[src/rtl/seven_seg_scan_counter.sv]
// rtl/seven_seg_scan_counter.sv - multi-digit BCD up/down counter with multiplexed seven-segment scan
module seven_seg_scan_counter #(
    parameter int MS_LIMIT = 100000,
    parameter int DIGITS   = 4,
    parameter int TICK_MS  = 1000,
    parameter int SCAN_MS  = 1,
    parameter int BLANK_LZ = 1
) (
    input  logic                  clk,
    input  logic                  rst_n,
    input  logic                  en,
    input  logic                  up_down,
    input  logic                  clear,
    output logic [7:0]            seg,
    output logic [DIGITS-1:0]     an,
    output logic [4*DIGITS-1:0]   count_bcd,
    output logic                  tick
);

    localparam int MS_W   = (MS_LIMIT > 1) ? $clog2(MS_LIMIT) : 1;
    localparam int TICK_W = (TICK_MS  > 1) ? $clog2(TICK_MS)  : 1;
    localparam int SCAN_W = (SCAN_MS  > 1) ? $clog2(SCAN_MS)  : 1;
    localparam int IDX_W  = (DIGITS   > 1) ? $clog2(DIGITS)   : 1;

    logic [MS_W-1:0]     ms_cnt;
    logic [TICK_W-1:0]   tick_cnt;
    logic [SCAN_W-1:0]   scan_cnt;
    logic [IDX_W-1:0]    idx;
    logic                ms_pulse;
    logic                step;
    logic                scan_slot;
    logic [4*DIGITS-1:0] count_inc;
    logic [4*DIGITS-1:0] count_dec;
    logic                carry;
    logic                borrow;
    logic [3:0]          sel_digit;
    logic                sel_blank;
    logic                upper_zero;
    logic [7:0]          seg_next;

    function automatic logic [6:0] decode_digit(input logic [3:0] d);
        case (d)
            4'd0:    decode_digit = 7'h3F;
            4'd1:    decode_digit = 7'h06;
            4'd2:    decode_digit = 7'h5B;
            4'd3:    decode_digit = 7'h4F;
            4'd4:    decode_digit = 7'h66;
            4'd5:    decode_digit = 7'h6D;
            4'd6:    decode_digit = 7'h7D;
            4'd7:    decode_digit = 7'h07;
            4'd8:    decode_digit = 7'h7F;
            4'd9:    decode_digit = 7'h6F;
            default: decode_digit = 7'h00;
        endcase
    endfunction

    assign ms_pulse  = (ms_cnt == MS_W'(MS_LIMIT - 1));
    assign step      = ms_pulse && en && (tick_cnt == TICK_W'(TICK_MS - 1));
    assign scan_slot = ms_pulse && (scan_cnt == SCAN_W'(SCAN_MS - 1));

    always_ff @(posedge clk or negedge rst_n) begin
        if (!rst_n) begin
            ms_cnt <= '0;
        end else if (ms_pulse) begin
            ms_cnt <= '0;
        end else begin
            ms_cnt <= ms_cnt + 1'b1;
        end
    end

    // Clear wins over a coincident step and restarts the full TICK_MS interval.
    always_ff @(posedge clk or negedge rst_n) begin
        if (!rst_n) begin
            tick_cnt  <= '0;
            count_bcd <= '0;
            tick      <= 1'b0;
        end else if (clear) begin
            tick_cnt  <= '0;
            count_bcd <= '0;
            tick      <= 1'b0;
        end else begin
            tick <= step;
            if (ms_pulse && en) begin
                if (step) begin
                    tick_cnt  <= '0;
                    count_bcd <= up_down ? count_inc : count_dec;
                end else begin
                    tick_cnt <= tick_cnt + 1'b1;
                end
            end
        end
    end

    // Ripple carry/borrow through the decades; an all-9s or all-0s count wraps naturally.
    always_comb begin
        count_inc = count_bcd;
        count_dec = count_bcd;
        carry     = 1'b1;
        borrow    = 1'b1;
        for (int i = 0; i < DIGITS; i++) begin
            if (carry) begin
                if (count_inc[4*i +: 4] >= 4'd9) begin
                    count_inc[4*i +: 4] = 4'd0;
                end else begin
                    count_inc[4*i +: 4] = count_inc[4*i +: 4] + 4'd1;
                    carry = 1'b0;
                end
            end
            if (borrow) begin
                if (count_dec[4*i +: 4] == 4'd0) begin
                    count_dec[4*i +: 4] = 4'd9;
                end else begin
                    count_dec[4*i +: 4] = count_dec[4*i +: 4] - 4'd1;
                    borrow = 1'b0;
                end
            end
        end
    end

    // Scanning from the top digit down lets upper_zero mean "this digit and all above are 0".
    always_comb begin
        sel_digit  = 4'd0;
        sel_blank  = 1'b0;
        upper_zero = 1'b1;
        for (int i = DIGITS - 1; i >= 0; i--) begin
            upper_zero = upper_zero && (count_bcd[4*i +: 4] == 4'd0);
            if (idx == IDX_W'(i)) begin
                sel_digit = count_bcd[4*i +: 4];
                sel_blank = (BLANK_LZ != 0) && (i > 0) && upper_zero;
            end
        end
        seg_next = sel_blank ? 8'h00 : {1'b0, decode_digit(sel_digit)};
    end

    always_ff @(posedge clk or negedge rst_n) begin
        if (!rst_n) begin
            scan_cnt <= '0;
            idx      <= '0;
            an       <= '0;
            seg      <= '0;
        end else if (ms_pulse) begin
            if (scan_slot) begin
                scan_cnt <= '0;
                an       <= DIGITS'(1) << idx;
                seg      <= seg_next;
                idx      <= (idx == IDX_W'(DIGITS - 1)) ? '0 : idx + 1'b1;
            end else begin
                scan_cnt <= scan_cnt + 1'b1;
            end
        end
    end

endmodule

[config.mk]
export PLATFORM = ihp-sg13g2
export DESIGN_NAME = seven_seg_scan_counter
export DESIGN_NICKNAME = d
export VERILOG_FILES = /design/src/rtl/seven_seg_scan_counter.sv
export SDC_FILE = /design/constraint.sdc
export NUM_CORES = 1
export LEC_CHECK = 0
export ABC_AREA = 1
export ABC_CLOCK_PERIOD_IN_PS = 2450
export BUFFER_PORTS_ARGS = -buffer_cell sg13g2_buf_2
export CORE_ASPECT_RATIO = 2
export CORE_UTILIZATION = 50
export DETAILED_ROUTE_END_ITERATION = 7
export PLACE_DENSITY = 0.71
export SLEW_MARGIN = 20
export SYNTH_ARGS = -nofsm -noshare
export SYNTH_HDL_FRONTEND = slang
export SYNTH_SLANG_ARGS = --single-unit
[constraint.sdc]
create_clock -name clk -period 2.45 [get_ports clk]
set_input_delay 0.245 -clock clk [delete_from_list [all_inputs] [get_ports clk]]
set_output_delay 0.245 -clock clk [all_outputs]
set_load 0.03 [all_outputs]
==> results.sh, run 1 <==
export IMPL_status="finished, violations left"
export IMPL_violations="max-fanout violations"
export IMPL_vias=2909
export IMPL_cts_path_max_buffers=2
export IMPL_postRouteAntennaNets=0
export IMPL_synth_simple_area_share_pct=25.9
export IMPL_place_congestion=0.504
export IMPL_numCtsBuffers=17
export IMPL_crit_reg2reg_capture="ms_cnt[16]"
export IMPL_fillers=584
export IMPL_maxCapViolations=0
export IMPL_ys_ff_latch=58
export IMPL_synth_mux_area_share_pct=0.624
export IMPL_nNetsFinal=471
export IMPL_cts_sinks=58
export IMPL_cp_arrival_ns=1.85
export IMPL_seq_area_frac_synth_pct=48.8
export IMPL_worstPathRequired_ns=2.62
export IMPL_final_area_um2=6950
export IMPL_leakage_nw=307
export IMPL_drv_fanout=1
export IMPL_reg2regPathDepth=9
export IMPL_setup_tns_final_ns=0
export IMPL_cts_setup_buffers=0
export IMPL_die_y_um=188
export IMPL_h_tree_depth=4
export IMPL_tightest_slew_ns=0.380
export IMPL_irDropWorstVdd_uv=4450
export IMPL_grt_antenna_before_repair=0
export IMPL_io_buffer_count=32
export IMPL_fp_dieW_um=111
export IMPL_power_mw=3.25
export IMPL_cts_resized=0
export IMPL_synth_top_cell_by_area="dfrbpq_1"
export IMPL_fin_crit_ns=1.67
export IMPL_startpoint="ms_cnt[0]"
export IMPL_drv_slew=0
export IMPL_track_usage_pct=7.46
export IMPL_die_area_um2=20900
export IMPL_synth_common_cells="61 x inv_1, 58 x dfrbpq_1, 58 x nand2_1"
export IMPL_postCtsHoldBufs=0
export IMPL_drc=0
export IMPL_finalCritPeriodShare_pct=68.4
export IMPL_syn_nets=410
export IMPL_grt_pass1_vias=2736
export IMPL_ys_warn_count=1
export IMPL_crit_end="ms_cnt[16]"
export IMPL_final_hold_violation_count=0
export IMPL_synth_top_area_share_pct=48.8
export IMPL_routed_wl_mm=10.5
export IMPL_cts_tree="done"
export IMPL_cts_root_buf="buf_8"
export IMPL_io_pins=34
export IMPL_rsz0062_at_grt="false"
export IMPL_ff2ff_setup_slack_ns=0.78
export IMPL_ys_types=28
export IMPL_routed_via_density=6.19
export IMPL_rows=39
export IMPL_slew_headroom_pct=84.8
export IMPL_setup_violations=0
export IMPL_grt_overflow=0
export IMPL_synth_comb_area_leader="simple AND/OR/NAND/NOR gates"
export IMPL_path_class="reg2reg"
export IMPL_syn_area_um2=5820
export IMPL_p_per_area_nw_per_um2=467
export IMPL_initial_core_util_pct=52.0
export IMPL_taps=0
export IMPL_cp_start_kind="flip-flop"
export IMPL_r2r_start="ms_cnt[0]"
export IMPL_area_growth_pct=19.4
export IMPL_first_pass_iters=4
export IMPL_synth_compound_area_share_pct=14.0
export IMPL_fin_skew_ns=0.00599
export IMPL_grt_max_degree=17
export IMPL_post_synth_top_count_cell="inv_1"
export IMPL_num_antenna_cells=0
export IMPL_grt_first_pass_wirelength_mm=17.2
export IMPL_clk_latency_ns=0.29
export IMPL_drive_above_1_share_pct=13.4
export IMPL_drt_initial_drc_count=175
export IMPL_placed_cell_area_um2=6160
export IMPL_synth_ff_type="dfrbpq_1"
export IMPL_path_clk_slew_ns=0.03
export IMPL_dp_hpwl_mm=8.03
export IMPL_timing_critical_path_fanout_max=5
export IMPL_synth_area_leaders="dfrbpq_1 49%, nand2_1 7.2%, nor2_1 6.5%"
export IMPL_core_area_um2=11200
export IMPL_avgSynthCellArea_um2=14.4
export IMPL_wire_per_inst_um=22.4
export IMPL_synthCells=405
export IMPL_synth_xor_area_share_pct=3.74
export IMPL_min_path_type="in2reg"
export IMPL_max_freq_mhz=597
export IMPL_cp_end_kind="flip-flop"
-- placed cells by master, fill, tap and decap left out, drive strengths merged --
master  count
a221oi      3
mux2        2
xnor2      12
nand3      14
and3        4
a21o        5
buf        65
inv        67
nand4       7
nor2       54
xor2        3
dfrbpq     58
nand2b      2
o21ai      40
nor4        4
a22oi      10
nand2      63
a21oi      26
tielo       1
nor2b      11
nor3       19
-- sequential cells by signal, summed over array words and instances, names as in the netlist --
register,cells
an,4
count_bcd,16
idx,2
ms_cnt,17
scan_cnt,1
seg,7
tick,1
tick_cnt,10
-- routing by layer --
layer / vias to the layer above / GRT usage, % / routed length [um]
Metal1: 1507 / - / -
Metal4: 0 / 0.156 / 401
Metal3: 83 / 9.80 / 4060
Metal2: 1319 / 21.2 / 6070
Metal5: - / 0 / 0
-- worst max-delay path: stages, from the launching register on --
cell      delay [ns]
dfrbpq_1        0.21
nand2_2         0.10
nor3_2          0.16
nand4_1         0.18
nor3_2          0.15
nand4_1         0.24
nor3_2          0.21
nand3_1         0.17
nand2b_2        0.05
nor2b_2         0.09
-- area by class of cell --
type	count	area, um^2	area share [%]
Timing Repair Buffer	48	406	5.85
Inverter	61	332	4.78
Tie cell	1	7.26	0.104
Sequential cell	58	2840	40.9
Clock inverter	6	32.7	0.470
Multi-Input combinational cell	279	2580	37.1
Clock buffer	17	749	10.8
-- how the worst min path moves through the flow --
stage	from	endpoint	slack, ns	cells past startpoint
5_1_grt	clear	tick_cnt[1]	0.13	2
4_1_cts	clear	tick_cnt[1]	0.12	2
3_3_place_gp	ms_cnt[0]	ms_cnt[0]	0.27	1
2_1_floorplan	ms_cnt[0]	ms_cnt[0]	0.26	1
3_5_place_dp	tick_cnt[1]	tick_cnt[1]	0.28	2
6_report	clear	tick_cnt[1]	0.13	2
-- power breakdown --
part	total [mW]	switching, mW	internal [mW]
clock	1.34	0.359	0.982
combinational	0.461	0.308	0.153
sequential	1.44	0.0677	1.38
-- cells by family after synthesis --
| logic type | Yosys count |
|---|---|
| other cells | 1 |
| xor+xnor | 15 |
| flops | 58 |
| compound gates | 84 |
| simple gates | 178 |
| buf+inv | 67 |
| mux | 2 |
-- through the flow --
stage | utilization, % | hold slack [ns] | setup slack, ns | cells
2_1_floorplan | - | 0.258 | 1.01 | 405
3_3_place_gp | 55.1 | 0.269 | 0.866 | 447
3_5_place_dp | 55.1 | 0.277 | 0.796 | 447
4_1_cts | 62.1 | 0.118 | 0.784 | 470
5_1_grt | 62.1 | 0.131 | 0.591 | 470
6_report | 62.1 | 0.130 | 0.775 | 470
Note: power is estimated with default switching activity, not from simulation.
==> run 2, diff against run 1 <==
--- a/config.mk
+++ b/config.mk
@@ -6,12 +6,12 @@
 export NUM_CORES = 1
 export LEC_CHECK = 0
 export ABC_AREA = 1
-export ABC_CLOCK_PERIOD_IN_PS = 2450
+export ABC_CLOCK_PERIOD_IN_PS = 1500
 export BUFFER_PORTS_ARGS = -buffer_cell sg13g2_buf_2
 export CORE_ASPECT_RATIO = 2
 export CORE_UTILIZATION = 50
 export DETAILED_ROUTE_END_ITERATION = 7
-export PLACE_DENSITY = 0.71
+export PLACE_DENSITY = 0.74
 export SLEW_MARGIN = 20
 export SYNTH_ARGS = -nofsm -noshare
 export SYNTH_HDL_FRONTEND = slang
==> constraint.sdc (replaced) <==
create_clock -name clk -period 1.5 [get_ports clk]
set_input_delay 0.15 -clock clk [delete_from_list [all_inputs] [get_ports clk]]
set_output_delay 0.15 -clock clk [all_outputs]
set_load 0.03 [all_outputs]
==> run 2 against run 1 <==
Worst setup slack got worse by 0.77 ns. Register-to-register slack got worse by 0.77 ns. Die area did not move. Via count rose by 1.3%. The run still ends with max-fanout violations unresolved. Critical path depth rose by 1.
==> results.sh, run 2 (synthesized netlist as in run 1, its figures left out) <==
export IMPL_path_clk_slew_ns=0.03
export IMPL_taps=0
export IMPL_p_sw_share_pct=22.6
export IMPL_num_antenna_cells=0
export IMPL_combPwrFrac_pct=15.0
export IMPL_grt_antenna_before_repair=0
export IMPL_first_pass_iters=4
export IMPL_min_path_type="in2reg"
export IMPL_path_class="reg2reg"
export IMPL_drc=0
export IMPL_place_congestion=0.483
export IMPL_final_area_um2=7190
export IMPL_cts_path_max_buffers=2
export IMPL_layout_common_cells="64 x inv_1, 56 x nand2_1, 55 x dfrbpq_1, 50 x nor2_1, 40 x o21ai_1"
export IMPL_cp_end_kind="flip-flop"
export IMPL_clk_latency_ns=0.29
export IMPL_cp_top_family="simple AND/OR/NAND/NOR gates"
export IMPL_setup_tns_final_ns=0
export IMPL_grt_first_pass_wirelength_mm=17.7
export IMPL_layout_commonest_cell="inv_1"
export IMPL_wire_per_inst_um=22.2
export IMPL_core_area_um2=11200
export IMPL_h_tree_depth=4
export IMPL_ff2ff_setup_slack_ns=0.001
export IMPL_area_growth_pct=23.5
export IMPL_rsz0062_at_grt="true"
export IMPL_drv_fanout=1
export IMPL_switchingPower_mw=1.20
export IMPL_crit_chain="nand2_2 > nor3_2 > nand4_1 > nor3_2 > nand4_1 > nor3_2 > buf_1 > nand2_1 > nand2_1 > and3_1"
export IMPL_hold_worst_slack_ns=0.0603
export IMPL_cts_tree="done"
export IMPL_dp_slack_ns=0.0451
export IMPL_cts_sinks=58
export IMPL_numCtsBuffers=17
export IMPL_place_inst=464
export IMPL_reg_top3="ms_cnt (17), count_bcd (16), tick_cnt (10)"
export IMPL_setup_violations=0
export IMPL_die_y_um=188
export IMPL_nNetsFinal=497
export IMPL_routed_via_density=5.94
export IMPL_power_frac_clock_pct=40.9
export IMPL_io_buffer_count=32
export IMPL_fin_crit_ns=1.50
export IMPL_postRouteAntennaNets=0
export IMPL_max_freq_mhz=667
export IMPL_cts_root_buf="buf_8"
export IMPL_cp_start_kind="flip-flop"
export IMPL_drv_slew=0
export IMPL_initial_core_util_pct=52.0
export IMPL_grt_pass1_vias=2842
export IMPL_fin_skew_ns=0.0105
export IMPL_cp_slowest_cell="dfrbpq_2"
export IMPL_finalCritPeriodShare_pct=99.9
export IMPL_drt_initial_drc_count=173
export IMPL_r2r_start="ms_cnt[1]"
export IMPL_fin_cells=496
export IMPL_track_usage_pct=7.71
export IMPL_fp_dieW_um=111
export IMPL_regMostFlops="ms_cnt"
export IMPL_rows=39
export IMPL_p_int_mw=4.12
export IMPL_status="finished, violations left"
export IMPL_leakage_nw=292
export IMPL_vias=2948
export IMPL_irDropWorstVdd_uv=4520
export IMPL_grt_overflow=0
export IMPL_worstPathBufferInverterCount=1
export IMPL_maxCapViolations=0
export IMPL_timing_critical_path_fanout_max=3
export IMPL_io_pins=34
export IMPL_slew_headroom_pct=90.5
export IMPL_drive_above_1_share_pct=16.1
export IMPL_p_per_area_nw_per_um2=740
export IMPL_setup_slack_ns=0.00122
export IMPL_worstHoldStart="clear"
export IMPL_dp_hpwl_mm=8.56
export IMPL_worstPathRequired_ns=1.67
export IMPL_final_hold_violation_count=0
export IMPL_die_area_um2=20900
export IMPL_path_common_cell="nor3_2"
export IMPL_violations="max-fanout violations"
export IMPL_grt_max_degree=17
export IMPL_max_stage_delay_ns=0.19
export IMPL_seqPwrFrac_pct=44.1
export IMPL_tightest_slew_ns=0.238
export IMPL_largest_register_ffs=17
export IMPL_routed_wl_mm=11.0
export IMPL_placed_cell_area_um2=6300
export IMPL_cp_arrival_ns=1.67
export IMPL_startpoint="ms_cnt[1]"
run 2: metrics by stage:
step | power, mW | utilization [%]
2_1_floorplan | 2.88 | -
3_3_place_gp | 3.12 | 56.3
3_5_place_dp | 3.14 | 56.3
4_1_cts | 5.33 | 63.3
5_1_grt | 5.51 | 64.3
6_report | 5.32 | 64.3
run 2: cell type report:
cell class                 instances  area, um^2
tie                                1        7.26
clock buffer                      17         749
sequential                        58        2850
multi-input combinational        279        2600
inverter                          61         337
timing repair buffer              74         611
fill                             591        3990
clock inverter                     6        32.7
run 2: worst paths after layout:
kind | end | cells past startpoint
max | ms_cnt[15] | 10
min | tick_cnt[1] | 2
max reg2reg | ms_cnt[15] | 10
min reg2reg | ms_cnt[1] | 1
max in group asynchronous | ms_cnt[14] | 3
min in group asynchronous | count_bcd[4] | 1
run 2: power groups by stage:
stage	clock network (mW)	logic, mW	registers [mW]
floorplan	0	0.427	2.45
global placement	0	0.763	2.36
detailed placement	0	0.779	2.36
CTS	2.20	0.786	2.34
global route	2.28	0.875	2.36
finish	2.18	0.795	2.35
run 2: layer usage:
metal / up-vias / GRT usage (%) / part of all wire, % / wire length [um]
Metal3: 60 / 9.78 / 36 / 3980
Metal5: - / 0 / 0 / 0
Metal2: 1320 / 22.4 / 60 / 6650
Metal1: 1568 / - / - / -
Metal4: 0 / 0.0889 / 3.4 / 369
run 2: what timing repair did:
item / 4_1_cts / 5_1_grt
endpoints found under the setup margin: 0 / 31
hold buffers: 0 / 0
resized for setup: 0 / 15
setup buffers: 0 / 9
endpoints found under the hold margin: 0 / 0
run 2: worst register-to-register path: stages (launching register included):
cell      delay [ns]
dfrbpq_2        0.19
nand2_2         0.08
nor3_2          0.13
nand4_1         0.17
nor3_2          0.15
nand4_1         0.18
nor3_2          0.17
buf_1           0.12
nand2_1         0.06
nand2_1         0.04
and3_1          0.11
==> run 3, diff against run 2 <==
--- a/config.mk
+++ b/config.mk
@@ -12,6 +12,7 @@
 export CORE_UTILIZATION = 50
 export DETAILED_ROUTE_END_ITERATION = 7
 export PLACE_DENSITY = 0.74
+export REMOVE_ABC_BUFFERS = 1
 export SLEW_MARGIN = 20
 export SYNTH_ARGS = -nofsm -noshare
 export SYNTH_HDL_FRONTEND = slang
==> run 3 against run 2 <==
The run still ends with max-fanout violations unresolved. Sequential cell count unchanged. Die area unchanged. Sequential share of layout area up 0.20 points. Clock skew down 0.0071 ns. Critical path depth up 2. Critical path type unchanged. Count of clock-buffer cells in the layout unchanged. Cell area down 0.30%. Maximum frequency up 6.5%. Hold slack better by 0.035 ns. Combinational power down 0.9%.
==> results.sh, run 3 (synthesized netlist as in run 1, its figures left out) <==
export IMPL_regArea_um2=2850
export IMPL_final_hold_violation_count=0
export IMPL_irDropWorstVdd_uv=5870
export IMPL_initial_core_util_pct=52.0
export IMPL_drv_fanout=1
export IMPL_violations="max-fanout violations"
export IMPL_drc=0
export IMPL_slew_headroom_pct=87.6
export IMPL_rows=39
export IMPL_layout_common_cells="65 x inv_1, 56 x nand2_1, 52 x dfrbpq_1, 51 x nor2_1, 40 x o21ai_1"
export IMPL_multi_input_area_um2=2600
export IMPL_cts_sinks=58
export IMPL_cts_tree="done"
export IMPL_routed_wl_mm=10.8
export IMPL_numCtsBuffers=17
export IMPL_layout_commonest_cell="inv_1"
export IMPL_core_area_um2=11200
export IMPL_drv_slew=0
export IMPL_setup_slack_ns=0.0921
export IMPL_cp_slowest_cell="dfrbpq_2"
export IMPL_crit_chain="inv_4 > nand4_1 > nor4_2 > nand2_2 > nor2_2 > nand3_1 > nand2_2 > nand2_2 > nor2b_2 > buf_1 > nor2_1 > a21oi_1"
export IMPL_cp_arrival_ns=1.57
export IMPL_nNetsFinal=495
export IMPL_rsz0062_at_grt="true"
export IMPL_status="finished, violations left"
export IMPL_reg2regPathDepth=12
export IMPL_regMostFlops="ms_cnt"
export IMPL_globalRoute_busiestLayer="Metal2"
export IMPL_fillers=603
export IMPL_p_per_area_nw_per_um2=742
export IMPL_dp_hpwl_mm=8.25
export IMPL_grt_antenna_before_repair=0
export IMPL_r2r_start="ms_cnt[6]"
export IMPL_grt_overflow=0
export IMPL_worstPathRequired_ns=1.66
export IMPL_gr_usage_metal2_pct=22.1
export IMPL_fp_dieW_um=111
export IMPL_ff2ff_setup_slack_ns=0.09
export IMPL_finalCritPeriodShare_pct=93.9
export IMPL_die_area_um2=20900
export IMPL_wl_metal4_um=450
export IMPL_vias=2914
export IMPL_cts_path_max_buffers=2
export IMPL_h_tree_depth=4
export IMPL_grt_max_degree=17
export IMPL_min_path_type="in2async"
export IMPL_drive_above_1_share_pct=15.4
export IMPL_first_pass_iters=5
export IMPL_reg_top3="ms_cnt (17), count_bcd (16), tick_cnt (10)"
export IMPL_io_buffer_count=32
export IMPL_leakage_nw=291
export IMPL_setup_violations=0
export IMPL_crit_reg2reg_capture="count_bcd[10]"
export IMPL_die_y_um=188
export IMPL_fin_cells=494
export IMPL_path_clk_slew_ns=0.03
export IMPL_taps=0
export IMPL_maxCapViolations=0
export IMPL_largest_register_ffs=17
export IMPL_path_class="reg2reg"
export IMPL_wire_per_inst_um=21.9
export IMPL_place_inst=467
export IMPL_use_metal4_pct=0
export IMPL_dp_slack_ns=0.0745
export IMPL_place_congestion=0.499
export IMPL_area_growth_pct=23.2
export IMPL_timing_critical_path_fanout_max=7
export IMPL_grtUsagemetal3_pct=9.62
export IMPL_postCtsHoldBufs=0
export IMPL_grt_first_pass_wirelength_mm=17.6
export IMPL_max_freq_mhz=710
export IMPL_path_common_cell="nand2_2"
export IMPL_route_metal3_wl_mm=3.92
export IMPL_drt_initial_drc_count=165
export IMPL_num_antenna_cells=0
export IMPL_cts_root_buf="buf_8"
export IMPL_tightest_slew_ns=0.312
export IMPL_grt_pass1_vias=2824
export IMPL_metal2_length_mm=6.46
export IMPL_cp_start_kind="flip-flop"
export IMPL_fin_crit_ns=1.41
export IMPL_routed_via_density=5.90
export IMPL_io_pins=34
export IMPL_hold_worst_slack_ns=0.0952
export IMPL_track_usage_pct=7.58
export IMPL_fin_skew_ns=0.00348
export IMPL_max_stage_delay_ns=0.20
export IMPL_clk_latency_ns=0.29
export IMPL_postRouteAntennaNets=0
export IMPL_cp_end_kind="flip-flop"
==> run 3: worst max-delay path: cells and delay by family, from the launching register on <==
| kind | cells | cell delay (ns) |
|---|---|---|
| AOI/OAI and AO/OA | 1 | 0.07 |
| buffers and inverters | 2 | 0.18 |
| DFF | 1 | 0.20 |
| and+or+nand+nor | 9 | 0.82 |
==> run 3: metrics by stage <==
stage / total power, mW / setup TNS, ns / area (um^2) / util, %
after floorplan: 2.86 / -0.394 / 5760 / -
after global placement: 3.11 / 0 / 6310 / 56.4
after detailed placement: 3.13 / 0 / 6310 / 56.4
after CTS: 5.34 / 0 / 7090 / 63.4
after global routing: 5.51 / -0.374 / 7170 / 64.1
final: 5.31 / 0 / 7170 / 64.1
==> run 3: layout make-up <==
| type | instances | share of cell area [%] |
|---|---|---|
| clock inverters | 6 | 0.456 |
| multi-input cells | 279 | 36.3 |
| repair buffers | 72 | 8.13 |
| inverters | 61 | 4.79 |
| tie cells | 1 | 0.101 |
| flip-flops and latches | 58 | 39.8 |
| clock buffers | 17 | 10.5 |
==> run 3: worst max-delay path by stage <==
stage,from,endpoint,cells past startpoint
2_1_floorplan,ms_cnt[0],count_bcd[13],12
3_5_place_dp,ms_cnt[8],count_bcd[1],11
3_3_place_gp,ms_cnt[0],count_bcd[12],12
6_report,ms_cnt[6],count_bcd[10],12
4_1_cts,ms_cnt[8],count_bcd[10],12
5_1_grt,ms_cnt[6],count_bcd[12],11
==> run 3: timing repair <==
item | 4_1_cts | 5_1_grt
setup endpoints to repair | 0 | 23
setup buffers | 0 | 4
resized for setup | 0 | 14
==> run 3: metal layers <==
| metal | up-vias | share of wire [%] |
|---|---|---|
| Metal1 | 1563 | - |
| Metal2 | 1276 | 60 |
| Metal3 | 75 | 36 |
| Metal5 | - | 0 |
| Metal4 | 0 | 4.2 |
==> run 3: power breakdown <==
part | total [mW] | internal, mW | switching, mW
combinational | 0.788 | 0.260 | 0.529
sequential | 2.35 | 2.25 | 0.0975
clock | 2.18 | 1.60 | 0.577
